[src/rtl/adc_cfg_pkg.sv]
// Shared types and constants for the ADC serial configuration port.
package adc_cfg_pkg;

  localparam int WORD_W = 24;
  localparam int RW_BIT = WORD_W - 1;

  typedef enum logic [2:0] {
    ST_IDLE,
    ST_RST_LOW,
    ST_RST_REC,
    ST_FETCH,
    ST_FRAME,
    ST_GAP
  } seq_state_e;

endpackage

[src/rtl/adc_spi_shifter.sv]
// Mode-0 serial shifter: one WORD_W frame per start pulse, MSB first, done on CSN rise.
module adc_spi_shifter
  import adc_cfg_pkg::*;
#(
  parameter int WORD_W  = adc_cfg_pkg::WORD_W,
  parameter int CLK_DIV = 10
) (
  input  logic              clk,
  input  logic              rst_n,
  input  logic              start,
  input  logic [WORD_W-1:0] word,
  output logic              done,
  output logic              sclk,
  output logic              csn,
  output logic              mosi
);

  localparam int DIV_W = $clog2(CLK_DIV) + 1;
  localparam logic [DIV_W-1:0] DIV_RELOAD = DIV_W'(CLK_DIV - 1);
  localparam logic [4:0] LAST_BIT = 5'(WORD_W - 1);

  logic [WORD_W-1:0] shreg;
  logic [4:0]        bit_cnt;
  logic [DIV_W-1:0]  div_cnt;
  logic              active;
  logic              tail;
  logic              bit_adv;

  // MOSI only moves at the end of a high phase, i.e. on the SCLK fall.
  assign bit_adv = active && !start && (div_cnt == '0) && !tail && sclk && (bit_cnt != LAST_BIT);

  always_ff @(posedge clk or negedge rst_n) begin
    if (!rst_n) begin
      active  <= 1'b0;
      tail    <= 1'b0;
      done    <= 1'b0;
      sclk    <= 1'b0;
      csn     <= 1'b1;
      mosi    <= 1'b0;
      bit_cnt <= '0;
      div_cnt <= '0;
    end else begin
      done <= 1'b0;
      if (start) begin
        active  <= 1'b1;
        tail    <= 1'b0;
        csn     <= 1'b0;
        sclk    <= 1'b0;
        mosi    <= word[WORD_W-1];
        bit_cnt <= '0;
        div_cnt <= DIV_RELOAD;
      end else if (active) begin
        if (div_cnt != '0) begin
          div_cnt <= div_cnt - 1'b1;
        end else if (tail) begin
          csn    <= 1'b1;
          active <= 1'b0;
          tail   <= 1'b0;
          done   <= 1'b1;
        end else if (!sclk) begin
          sclk    <= 1'b1;
          div_cnt <= DIV_RELOAD;
        end else begin
          sclk    <= 1'b0;
          div_cnt <= DIV_RELOAD;
          if (bit_cnt == LAST_BIT) begin
            tail <= 1'b1;
          end else begin
            bit_cnt <= bit_cnt + 1'b1;
            mosi    <= shreg[WORD_W-1];
          end
        end
      end
    end
  end

  // Data path register: no reset, contents are always reloaded by start.
  always_ff @(posedge clk) begin
    if (start) begin
      shreg <= {word[WORD_W-2:0], 1'b0};
    end else if (bit_adv) begin
      shreg <= {shreg[WORD_W-2:0], 1'b0};
    end
  end

endmodule

[src/rtl/adc_cfg_sequencer.sv]
// ADC configuration port owner: boot reset pulse + init table, then arbitrated host writes.
module adc_cfg_sequencer #(
  parameter int WORD_W     = adc_cfg_pkg::WORD_W,
  parameter int CLK_DIV    = 10,
  parameter int NUM_INIT   = 8,
  parameter int ADDR_W     = 3,
  parameter int RST_CYCLES = 100,
  parameter int CS_GAP     = 4
) (
  input  logic              adc_set_clk,
  input  logic              adc_rstn,
  input  logic              start_init,
  input  logic              host_req,
  input  logic [WORD_W-1:0] host_word,
  output logic              host_ack,
  output logic [ADDR_W-1:0] rom_addr,
  input  logic [WORD_W-1:0] rom_data,
  output logic              busy,
  output logic              init_done,
  output logic              ADC_SCLK,
  output logic              ADC_CSN,
  output logic              ADC_MOSI,
  output logic              ADC_RSTN
);

  import adc_cfg_pkg::*;

  localparam int TMR_W = $clog2(RST_CYCLES + CS_GAP + 2);

  seq_state_e        state_q, state_d;
  logic [TMR_W-1:0]  tmr_q, tmr_d;
  logic [ADDR_W-1:0] addr_d;
  logic              ack_d, rstn_pin_d, done_d;
  logic              run_q, run_d;
  logic              shf_start, shf_done;
  logic [WORD_W-1:0] shf_word;

  always_ff @(posedge adc_set_clk or negedge adc_rstn) begin
    if (!adc_rstn) begin
      state_q   <= ST_IDLE;
      tmr_q     <= '0;
      rom_addr  <= '0;
      host_ack  <= 1'b0;
      ADC_RSTN  <= 1'b1;
      init_done <= 1'b0;
      run_q     <= 1'b0;
    end else begin
      state_q   <= state_d;
      tmr_q     <= tmr_d;
      rom_addr  <= addr_d;
      host_ack  <= ack_d;
      ADC_RSTN  <= rstn_pin_d;
      init_done <= done_d;
      run_q     <= run_d;
    end
  end

  always_comb begin
    state_d    = state_q;
    tmr_d      = tmr_q;
    addr_d     = rom_addr;
    ack_d      = 1'b0;
    rstn_pin_d = ADC_RSTN;
    done_d     = init_done;
    run_d      = run_q;
    shf_start  = 1'b0;
    shf_word   = host_word;
    case (state_q)
      // start_init has priority; a simultaneous host_req simply stays pending.
      ST_IDLE: begin
        if (start_init) begin
          state_d    = ST_RST_LOW;
          tmr_d      = TMR_W'(RST_CYCLES - 1);
          rstn_pin_d = 1'b0;
          done_d     = 1'b0;
          run_d      = 1'b1;
        end else if (host_req) begin
          state_d   = ST_FRAME;
          ack_d     = 1'b1;
          shf_start = 1'b1;
        end
      end
      ST_RST_LOW: begin
        if (tmr_q == '0) begin
          state_d    = ST_RST_REC;
          tmr_d      = TMR_W'(RST_CYCLES - 1);
          rstn_pin_d = 1'b1;
        end else begin
          tmr_d = tmr_q - 1'b1;
        end
      end
      ST_RST_REC: begin
        if (tmr_q == '0) begin
          state_d = ST_FETCH;
          addr_d  = '0;
        end else begin
          tmr_d = tmr_q - 1'b1;
        end
      end
      // First cycle lets the synchronous table catch up with rom_addr.
      ST_FETCH: begin
        if (tmr_q == '0) begin
          tmr_d = TMR_W'(1);
        end else begin
          shf_start = 1'b1;
          shf_word  = rom_data;
          state_d   = ST_FRAME;
        end
      end
      ST_FRAME: begin
        if (shf_done) begin
          state_d = ST_GAP;
          tmr_d   = TMR_W'(CS_GAP - 1);
        end
      end
      ST_GAP: begin
        if (tmr_q != '0) begin
          tmr_d = tmr_q - 1'b1;
        end else if (run_q && (rom_addr < ADDR_W'(NUM_INIT - 1))) begin
          state_d = ST_FETCH;
          addr_d  = rom_addr + 1'b1;
        end else begin
          state_d = ST_IDLE;
          if (run_q) begin
            done_d = 1'b1;
            run_d  = 1'b0;
          end
        end
      end
      default: state_d = ST_IDLE;
    endcase
  end

  assign busy = (state_q != ST_IDLE);

  adc_spi_shifter #(
    .WORD_W  (WORD_W),
    .CLK_DIV (CLK_DIV)
  ) u_shifter (
    .clk   (adc_set_clk),
    .rst_n (adc_rstn),
    .start (shf_start),
    .word  (shf_word),
    .done  (shf_done),
    .sclk  (ADC_SCLK),
    .csn   (ADC_CSN),
    .mosi  (ADC_MOSI)
  );

endmodule
[config.mk]
export PLATFORM = ihp-sg13g2
export DESIGN_NAME = adc_cfg_sequencer
export DESIGN_NICKNAME = d
export VERILOG_FILES = /design/src/rtl/adc_cfg_pkg.sv /design/src/rtl/adc_spi_shifter.sv /design/src/rtl/adc_cfg_sequencer.sv
export SDC_FILE = /design/constraint.sdc
export NUM_CORES = 1
export LEC_CHECK = 0
export BUFFER_PORTS_ARGS = -buffer_cell sg13g2_buf_2
export CORE_ASPECT_RATIO = 0.7
export CORE_MARGIN = 24
export CORE_UTILIZATION = 51
export DETAILED_ROUTE_END_ITERATION = 10
export PLACE_DENSITY = 0.83
export REMOVE_ABC_BUFFERS = 1
export SYNTH_ARGS = -nofsm -noshare
export SYNTH_HDL_FRONTEND = slang
export SYNTH_SLANG_ARGS = --single-unit
[constraint.sdc]
create_clock -name adc_set_clk -period 1.07 [get_ports adc_set_clk]
set_input_delay 0 -clock adc_set_clk [delete_from_list [all_inputs] [get_ports adc_set_clk]]
set_output_delay 0 -clock adc_set_clk [all_outputs]
set_load 0.02 [all_outputs]
After elaboration in Yosys (flattened, before gate mapping) --
Cells that the tools add are included.
Storage, ports and cells: register bits 56, output and inout port bits 10, input port bits 52, word-level logic and storage cells 157
Cells by class: reduce and logical (&&, ||, !) cells 33, equality and inequality tests 24, $add $sub $neg 4, multiplexer cells 79, order comparisons 1
Operators with widths (count):
- 24-bit two-way mux | 4
- 5-bit two-way mux | 10
- 7-bit two-way mux | 6
- 7-bit case mux with 6 select lines | 1
- 1-bit two-way mux | 41
- 3-bit two-way mux | 10
- 2-bit != test, second input constant | 11
- 3-bit case mux with 6 select lines | 1
- 2-bit nonzero test | 7
- 6-bit AND reduction | 2
- 5-bit AND reduction | 2
- 3-bit AND reduction | 3
- 2-bit by 1-bit != test with 1-bit output, second input constant | 4
- 1-bit case mux with 2 select lines | 4
- 4-bit AND reduction | 2
- 7-bit logical NOT | 1
- 7-bit nonzero test | 1
- 7-bit by 1-bit subtractor with 7-bit output, second input constant | 1
- 3-bit by 2-bit == test with 1-bit output, second input constant | 2
- 3-bit == test, second input constant | 2
- 1-bit logical AND | 6
- 3-bit case mux with 2 select lines | 1
- 6-bit nonzero test | 1
- 5-bit by 1-bit adder with 5-bit output, second input constant | 1
- other kinds (15) | 17

Depth between registers and ports, before layout --
Gate-level depths: netlist of the first run.
depth in word-level cells 11, mapped depth 7

Hierarchy --
Synthesis of the first run repeated with hierarchy kept, for this count alone.
Unflattened totals: cells, all modules 396, area total of the unflattened synthesis 6121.6 um^2
Modules (own cells, without submodules):
- adc_spi_shifter | seq. area each 1910.6 um^2, area an instance 3810.2 um^2, times used 1, cells each 241
- adc_cfg_sequencer | seq. area each 832.8 um^2, area an instance 2311.4 um^2, times used 1, cells each 155

Worst setup path after synthesis of the first run --
Ideal clock, no wire load.
path type register to register, start register u_shifter.sclk, end register u_shifter.shreg[6], arrival time 1035 ps, cell stages (with the launch flop) 8, clock period less this slack 1164 ps, library setup time 129 ps, path slack -94 ps, path through dfrbpq_1 > nor2b_1 > and4_1 > buf_8 > nand2_2 > buf_8 > o21ai_1 > a21oi_1
Between the ends: cells in the longest elaborated chain, start to end 3
Ends and longest elaborated chain:
- start, declared | RTL line adc_spi_shifter.sv:13 | output logic sclk,
- start signal, assigned | RTL line adc_spi_shifter.sv:37 | sclk <= 1'b0;
- start signal, assigned | RTL line adc_spi_shifter.sv:48 | sclk <= 1'b0;
- start signal, assigned | RTL line adc_spi_shifter.sv:61 | sclk <= 1'b1;
- 1-bit logical AND (2 in a row) | RTL line adc_spi_shifter.sv:30 | assign bit_adv = active && !start && (div_cnt == '0) && !tail && sclk && (bit_cnt != LAST_BIT);
- 2-bit nonzero test (no line)
- end signal, assigned | RTL line adc_spi_shifter.sv:80 | shreg <= {word[WORD_W-2:0], 1'b0};
- end signal, assigned | RTL line adc_spi_shifter.sv:82 | shreg <= {shreg[WORD_W-2:0], 1'b0};
- end, declared | RTL line adc_spi_shifter.sv:22 | logic [WORD_W-1:0] shreg;
Every way passes these cells. A chain may end at the register's enable or synchronous reset.

Worst setup path after layout of the first run --
start register u_shifter.div_cnt[4], end register u_shifter.bit_cnt[1]
Between the ends: cells in the longest elaborated chain, start to end 3
Ends and longest elaborated chain:
- start, declared | RTL line adc_spi_shifter.sv:24 | logic [DIV_W-1:0] div_cnt;
- start signal, assigned | RTL line adc_spi_shifter.sv:54 | div_cnt <= div_cnt - 1'b1;
- 5-bit nonzero test | RTL line adc_spi_shifter.sv:53 | if (div_cnt != '0) begin
- 2-bit by 1-bit != test with 1-bit output (no line)
- 5-bit AND reduction (no line)
- end signal, assigned | RTL line adc_spi_shifter.sv:69 | bit_cnt <= bit_cnt + 1'b1;
- end, declared | RTL line adc_spi_shifter.sv:23 | logic [4:0] bit_cnt;
Every way passes these cells.

==> flow_results.org, run 1 <==
** Worst hold path
- Endpoint of the worst hold path :: u_shifter.shreg[15]
- Hold Path Origin :: host_word[14]
- The worst hold path belongs to the class in -> reg.
- The worst hold path passes through 4 cells.

** Synth
- Area share of and/or/nand/nor cells after synthesis :: 0.191
- Ranking of synthesized cells by instance count :: sg13g2_o21ai_1, sg13g2_dfrbpq_1, sg13g2_a21oi_1
- Yosys instantiated no cell more often than sg13g2_o21ai_1.
- Number of synthesis warnings :: 1
- The most used flip-flop cell after synthesis is sg13g2_dfrbpq_1.
- In this run, distinct cell masters in the synthesized netlist total 31.
- After synthesis, the largest family of logic cells by area is compound AO/OA/AOI/OAI gates.
- Of the post-synthesis cell area, the part taken by muxes is 0.00630.
- The complex-gate fraction of the synthesized area is 0.245.
- Summing every instance area after synthesis gives 5760 um2.
- By area the synthesized netlist is led by sg13g2_dfrbpq_1, sg13g2_o21ai_1, sg13g2_a21oi_1, sg13g2_a21o_1, sg13g2_nand2b_1.
- XOR/XNOR Fraction of Synth Area :: 0.0151
- The share of the Yosys chip area taken by registers is 0.476.
- After synthesis the netlist holds a flip-flop and latch count of 56.
- Of the post-synthesis cell area, the dominant cell type holds 0.476.
- Of all cell types, the one taking the most synthesized area is sg13g2_dfrbpq_1.
- Dividing the synthesized area by the synthesized cell count gives between 15 and 20 um2.
- After technology mapping, the gate count stands at 370.

** Global routing
- First-pass GRT wire length :: 21,700 um
- Metal4 Usage GRT :: 0.00528
- Metal3 GRT Util :: 0.109
- Global-route track usage on Metal2 :: 0.207
- Grt ovf :: 0
- Initial antenna violation count :: 0
- Across every metal layer, demand over resource in global routing totals 0.0775.
- In this run the most used layer during global routing was Metal2.
- Entering global routing, the biggest net connects 9 pins.
- Via count of the first global-routing pass :: 3,334

** Floorplan
- The die covers 24,000 um2.
- Area of the core :: 10,500 um2
- During tapcell insertion the tool placed 0 well taps.
- Overall die width :: 175 um
- Num rows :: 22
- Starting density of the core :: 0.547
- In this run the count of I/O pins placed on the die edge is slightly above 60.
- The floorplan step set the die height to 137 um.

** CTS
- TritonCTS clock tree :: built
- Clock latency on the worst-skew pair :: 0.25 ns
- Clock-pin slew of the registers on the worst-case setup and hold paths :: 0.05 ns
- Clock root buffer :: sg13g2_buf_4
- Sinks on the clock net :: 56
- The H-tree was split into 3 levels.
- TritonCTS created 9 clock buffers.
- Buffers from clock root to sink, at most :: 2

** Finish
- Counting the fill cells in the layout gives 364.
- Cell area after layout :: 8300 um2
- Compared with the post-synthesis result, the final layout area differs by 44.0%.
- Diode count :: 0
- Number of nets in the final layout :: between 600 and 700
- Share of layout cells above drive strength 1 :: 0.261
- The count of cells in the finished layout, fillers not included, comes to 583.

** Route
- Detailed-route DRC error count :: 0
- The first detailed-routing pass ran for 4 iterations.
- The detail route stage leaves a number of antenna-violating nets equal to 0.
- Wire length per cell after detailed routing :: 26.6 um
- Detailed routing inserted a total of about 3,600 vias.
- The routed design has between 15,000 and 20,000 um of wire.
- Sum of routed wire segments on Metal2 :: around 8400 um
- Post-DR vias/cell :: 6.15
- Metal3 routed WL :: 5620 um
- The routed design uses 1530 um of Metal4 wire.
- Number of DRC markers in iteration 0 :: between 300 and 400

** Timing
- Setup violations remaining at the end of the flow were counted as 40.
- The hold violation count in the final report came to 0.
- In the final timing run, aggregate negative setup slack is -3.55 ns.
- Final worst-path cycle share :: 1.19
- Setup repair after global routing missed its margin :: true
- In this run the tightest slew margin relative to its limit is 0.910.
- Number of max-fanout violations in the final report :: 0
- The routed design could run at a clock period as short as approximately 1.3 ns.
- Final slew viol count :: 0
- Least-Margin Pin Slew :: 0.226 ns
- Clock skew on the completed layout was measured at just over 0.01 ns.
- In the post-route analysis, the smallest setup slack over all paths is -0.199 ns.
- Highest attainable clock frequency :: 788 MHz

** Power
- Total internal power :: 3.26 mW
- Of the total power, the clock network draws 0.198.
- The share of total power dissipated in combinational logic is 0.068.
- Peak supply drop :: about 7.6 mV
- Static leakage :: 226 nW
- Overall power consumption after layout is estimated at 3.80 mW.
- Power dissipated by switching net loads :: 0.539 mW
- Power per unit of standard cell area :: roughly 460 nW/um2
- Of the total power, the share spent switching nets is 0.142.
- Of the total power, registers draw 0.735.

** Status
- Status :: finished with violations
- The checks that failed: negative setup slack.

** Placement
- Weighted congestion at the end of routability-driven global placement :: 0.483
- Buffers placed on the I/O ports in this run total between 60 and 70.
- Standard cell area after detailed placement :: 7020 um2
- Detail Placement HPWL :: 9560 um
- Counting tap cells, the placed design contains a total of 516 instances.

** Critical path
- For the worst setup path, the data required time is 1.17 ns.
- CP Capture Type :: flop
- In this run the worst path has a maximum fanout of 5.
- Data arrival time of the critical path :: 1.37 ns
- Worst Path Class, Setup :: reg -> reg
- Reg2reg path depth :: 7
- The setup check on the worst reg-to-reg path leaves a slack of -0.20 ns.
- Startpoint of the worst-slack reg-to-reg timing path :: u_shifter.div_cnt[4]
- The worst register-to-register path ends at u_shifter.bit_cnt[1].
- Critical Path Start Type :: flop

** Job
- Maximum capacitance violations :: 0
placed cells by master, fill, tap and decap left out, drive strengths merged, types with 7 or more instances in the layout:
cell type    instances
nand3                8
a21oi               40
dfrbpq              56
nand2b              32
a22oi                7
inv                 21
nor2                17
o21ai               65
dlygate4sd3         42
nor2b                7
tiehi               23
nor3                10
nand4                7
buf                171
nand2               24
a21o                28
power groups by stage:
stage	Sequential (mW)	Clock (mW)	Combinational, mW
floorplan	2.82	0	0.0608
global placement	2.82	0	0.146
detailed placement	2.82	0	0.152
CTS	2.79	0.755	0.243
global route	2.79	0.836	0.276
finish	2.79	0.750	0.257
metal layers:
metal	share of wire	up-vias
Metal1	-	1745
Metal2	0.54	1628
Metal3	0.36	212
Metal4	0.099	0
Metal5	0	-
registers in the layout (all words and copies together), names as in the netlist, 3 cells and up:
name,cells
u_shifter.shreg,23
tmr_q,7
u_shifter.div_cnt,5
rom_addr,3
u_shifter.bit_cnt,5
state_q,3
worst max-delay path: stages (launching register included):
cell	delay, ns
sg13g2_dfrbpq_2	0.20
sg13g2_nor3_2	0.12
sg13g2_and4_2	0.26
sg13g2_buf_1	0.13
sg13g2_buf_8	0.09
sg13g2_nand3_1	0.09
sg13g2_xor2_1	0.13
sg13g2_nor2_1	0.11
repair_timing:
| action | CTS | global route |
|---|---|---|
| pin swaps | 18 | 25 |
| endpoints found under the hold margin | 26 | 1 |
| hold buffers | 41 | 1 |
| setup buffers | 6 | 10 |
| endpoints found under the setup margin | 39 | 55 |
| resized for setup | 22 | 42 |
metrics by stage:
step                       util  hold WS, ns  worst slack, ns
final                     0.788      0.00778           -0.199
after detailed placement  0.666        0.187          -0.0722
after floorplan               -       0.0970           -0.512
after CTS                 0.755     0.000661          -0.0336
after global routing      0.788      0.00623           -0.248
after global placement    0.666        0.191          -0.0414
kinds of logic (layout without fill, tap and decap cells):
family          count (synthesis)  in the layout
mux                             2              2
buf+inv                        43            234
simple gates                  120            120
compound gates                142            142
other cells                     1             23
flops                          56             56
xor+xnor                        6              6
worst max path at each step:
| stage | startpoint | endpoint | slack (ns) |
|---|---|---|---|
| after global placement | tmr_q[4] | u_shifter.shreg[3] | -0.04 |
| after detailed placement | u_shifter.div_cnt[3] | u_shifter.shreg[4] | -0.07 |
| after floorplan | u_shifter.bit_cnt[0] | u_shifter.bit_cnt[0] | -0.51 |
| after CTS | u_shifter.div_cnt[4] | u_shifter.shreg[11] | -0.03 |
| after global routing | u_shifter.div_cnt[4] | u_shifter.bit_cnt[1] | -0.25 |
| final | u_shifter.div_cnt[4] | u_shifter.bit_cnt[1] | -0.20 |
final cells by class:
| class | instances | area, um2 | share of cell area |
|---|---|---|---|
| clock buffer | 9 | 131 | 0.0157 |
| timing repair buffer | 204 | 2350 | 0.283 |
| sequential | 56 | 2750 | 0.332 |
| inverter | 21 | 114 | 0.0138 |
| tie | 23 | 167 | 0.0201 |
| multi-input combinational | 270 | 2790 | 0.336 |
Note: power is estimated with default switching activity, not from simulation.
==> run 2: changes to the inputs <==
--- a/config.mk
+++ b/config.mk
@@ -12,6 +12,7 @@
 export DETAILED_ROUTE_END_ITERATION = 10
 export PLACE_DENSITY = 0.83
 export REMOVE_ABC_BUFFERS = 1
+export SETUP_SLACK_MARGIN = 0.05
 export SYNTH_ARGS = -nofsm -noshare
 export SYNTH_HDL_FRONTEND = slang
 export SYNTH_SLANG_ARGS = --single-unit
==> run 2 against run 1 <==
The run still ends with negative setup slack unresolved. First-iteration DRC count down 3.2%. Cell count up 0.51%. Critical path depth up 1. Register-to-register slack improved by 0.05 ns. Largest power group unchanged. Die area stayed put. Via count increased by 4.4%. Clock skew grew 0.0014 ns. Worst setup slack better by 0.051 ns. Flip-flop and latch count stayed put. Combinational power barely moved. Critical path type unchanged. Fmax up 4.2%.
==> flow_results.org, run 2 (synthesis results as in run 1) <==
** Global routing
- First-pass GRT wire length :: 22,700 um (+4.6%)
- Grt ovf :: 0 (unchanged)
- Initial antenna violation count :: 0 (unchanged)
- Via count of the first global-routing pass :: 3,394 (+1.8%)
- Largest net degree at the start of global routing :: 9 (unchanged)
- Total GRT Usage :: 0.0809 (+0.00334)

** Floorplan
- Starting density of the core :: 0.547 (unchanged)
- Area of the core :: 10,500 um2 (unchanged)
- Overall die width :: 175 um (unchanged)
- Die area :: 24,000 um2 (unchanged)
- Num rows :: 22 (unchanged)
- Number of top-level pins :: 62 (unchanged)
- The floorplan die height came to 137 um (unchanged).
- Number of well taps :: 0 (unchanged)

** Status
- The flow ran to the end, but the final reports show violations.
- The checks that failed: negative setup slack.

** Worst hold path
- Type of the worst min-delay path :: in -> reg

** Critical path
- The worst setup path is launched from a flop.
- Worst Path Class, Setup :: reg -> reg
- Peak per-stage delay on the critical path :: 0.26 ns (about the same)
- CP Capture Type :: flop
- Chain of cells forming the critical path :: nor3_2 > and4_2 > buf_1 > buf_1 > buf_1 > a21o_1 > o21ai_1 > a21oi_1
- Cell at the slowest stage of the critical path :: sg13g2_and4_2
- The critical path data required time came to 1.18 ns (about the same).
- Worst-path maximum fanout :: 5 (unchanged)
- In this design, the critical path's most frequently occurring cell is sg13g2_buf_1.
- Data arrival time of the critical path :: 1.32 ns (-0.05 ns)

** Power
- Power per unit of standard cell area :: 454 nW/um2 (-0.82%)
- The final total power came to 3.79 mW (-0.12%).
- The internal power component came to 3.26 mW (about the same).
- Sequential share of power :: 0.736 (about the same)
- Power dissipated by switching net loads :: 0.536 mW (-0.55%)
- The relative contribution of combinational cells to total power came to 0.068 (about the same).
- The maximum vdd drop is 21.8 mV (+190%).
- The portion of total power attributed to the clock network was 0.197 (about the same).
- Static leakage :: 224 nW (-1.1%)
- The switching power share of the total came to 0.141 (-0.000605).

** CTS
- Clock root buffer :: sg13g2_buf_4
- Number of CTS-inserted buffers :: 9 (unchanged)
- Sinks on the clock net :: 56 (unchanged)
- TritonCTS clock tree :: built
- Clock-pin slew of the registers on the worst-case setup and hold paths :: 0.05 ns (about the same)
- The number of H-tree levels is 3 (unchanged).
- Buffers from clock root to sink, at most :: 2 (unchanged)
- The insertion delay to the later sink of the worst-skew pair is 0.24 ns (about the same).

** Finish
- The number of nets at the end of the flow is 640 (+0.47%).
- Commonest non-fill, non-tap cell in the layout :: sg13g2_buf_2
- The combined area of the multi-input logic cells came to 2810 um2 (+0.85%).
- The final antenna diode count is 0 (unchanged).
- Largest register by flop count :: u_shifter.shreg
- From synthesis to final layout, the design area changed by 45.0%.
- Max FFs per register :: 23 (unchanged)
- Filler cell count in the final layout :: 359 (-1.4%)
- In the layout the commonest cells are sg13g2_buf_2, sg13g2_o21ai_1, sg13g2_buf_1.
- The fraction of final layout cells with drive strength greater than 1 is 0.280 (+0.0191).
- The largest registers in the layout are u_shifter.shreg (23), tmr_q (7).
- The post-layout instance area came to 8360 um2 (+0.70%).
- The area of all sequential standard cells is 2750 um2 (about the same).

** Route
- The routed length per instance came to 27.2 um (+2.2%).
- The first-pass iteration count of the detailed router is 5 (+1).
- The routed wire length is 15,900 um (+2.7%).
- Number of nets with antenna violations after detailed routing :: 0 (unchanged)
- Detailed-route DRC error count :: 0 (unchanged)
- The total number of vias is 3,743 (+4.4%).
- The number of vias per cell was 6.39 (+3.9%).
- Number of DRC markers in iteration 0 :: 368 (-3.2%)

** Timing
- Least-Margin Pin Slew :: 0.222 ns (-0.00358 ns)
- The worst-case headroom to the max-slew limit was 0.911 (+0.00143).
- Number of setup violations in the final report :: 43 (+7.5%)
- The number of max-fanout violations in the final report is 0 (unchanged).
- Worst-case setup margin in the final layout :: -0.148 ns (+0.0508 ns)
- Final worst-path cycle share :: 1.14 (-0.0475)
- Setup repair after global routing missed its margin :: true
- The final hold slack was 0.0198 ns (+0.0120 ns).
- Final hold violation count :: 0 (unchanged)
- The clock skew was 0.0117 ns (+0.00142 ns).
- Final slew viol count :: 0 (unchanged)
- Final critical-path required period :: 1.22 ns (-0.0508 ns)
- Highest attainable clock frequency :: 821 MHz (+4.2%)

** Placement
- Standard cell area after detailed placement :: 7020 um2 (unchanged)
- Weighted congestion at the end of routability-driven global placement :: 0.483 (unchanged)
- Quantity of I/O buffers inserted on ports :: 61 (unchanged)
- The detailed placer's ending HPWL was 9560 um (unchanged).

** Job
- The number of maximum-capacitance constraint violations was 0 (unchanged).
[run 2: final cells by class]
class / count / area share
inverter: 21 / 0.0137
multi-input combinational: 270 / 0.336
sequential: 56 / 0.329
timing repair buffer: 207 / 0.285
clock buffer: 9 / 0.0156
tie: 23 / 0.0200
[run 2: per-layer routing]
metal	GRT usage	vias up	wire length (um)
Metal2	0.224	1704	8520
Metal4	0.00236	10	1660
Metal3	0.109	285	5680
Metal5	0	-	73
Metal1	-	1744	-
[run 2: what timing repair did]
item / CTS / global route
pin swaps: 27 / 25
hold buffers: 41 / 0
setup buffers: 10 / 11
resized for setup: 43 / 32
hold endpoints to repair: 26 / 0
endpoints found under the setup margin: 51 / 55
[run 2: worst paths after layout]
| kind | startpoint | endpoint | depth (start not counted) | slack [ns] |
|---|---|---|---|---|
| worst max-delay path | u_shifter.div_cnt[4] | u_shifter.shreg[15] | 8 | -0.15 |
| worst min-delay path | host_word[23] | u_shifter.mosi | 4 | 0.02 |
| worst max register to register | u_shifter.div_cnt[4] | u_shifter.shreg[15] | 8 | -0.15 |
| worst min register to register | u_shifter.shreg[1] | u_shifter.shreg[1] | 2 | 0.30 |
| max in group asynchronous | adc_rstn | u_shifter.csn | 3 | 0.39 |
| min in group asynchronous | adc_rstn | tmr_q[2] | 2 | 0.37 |
[run 2: stage by stage]
| step | setup slack [ns] | TNS [ns] | util | instances |
|---|---|---|---|---|
| after floorplan | -0.512 | -19.41 | - | 370 |
| after global placement | -0.0414 | -0.450 | 0.666 | 516 |
| after detailed placement | -0.0722 | -1.24 | 0.666 | 516 |
| after CTS | -0.0336 | -0.289 | 0.768 | 576 |
| after global routing | -0.218 | -6.10 | 0.793 | 586 |
| final | -0.148 | -3.36 | 0.793 | 586 |
[run 2: power groups by stage]
stage	Sequential, mW	Clock (mW)	Combinational, mW
2_1_floorplan	2.82	0	0.0608
3_3_place_gp	2.82	0	0.146
3_5_place_dp	2.82	0	0.152
4_1_cts	2.79	0.755	0.242
5_1_grt	2.79	0.838	0.275
6_report	2.79	0.745	0.257
[run 2: critical path: cells and delay by family (launching register included)]
family                 cells  cell delay [ns]
and+or+nand+nor            2             0.37
AOI/OAI and AO/OA          3             0.27
buffers and inverters      3             0.26
DFF                        1             0.20
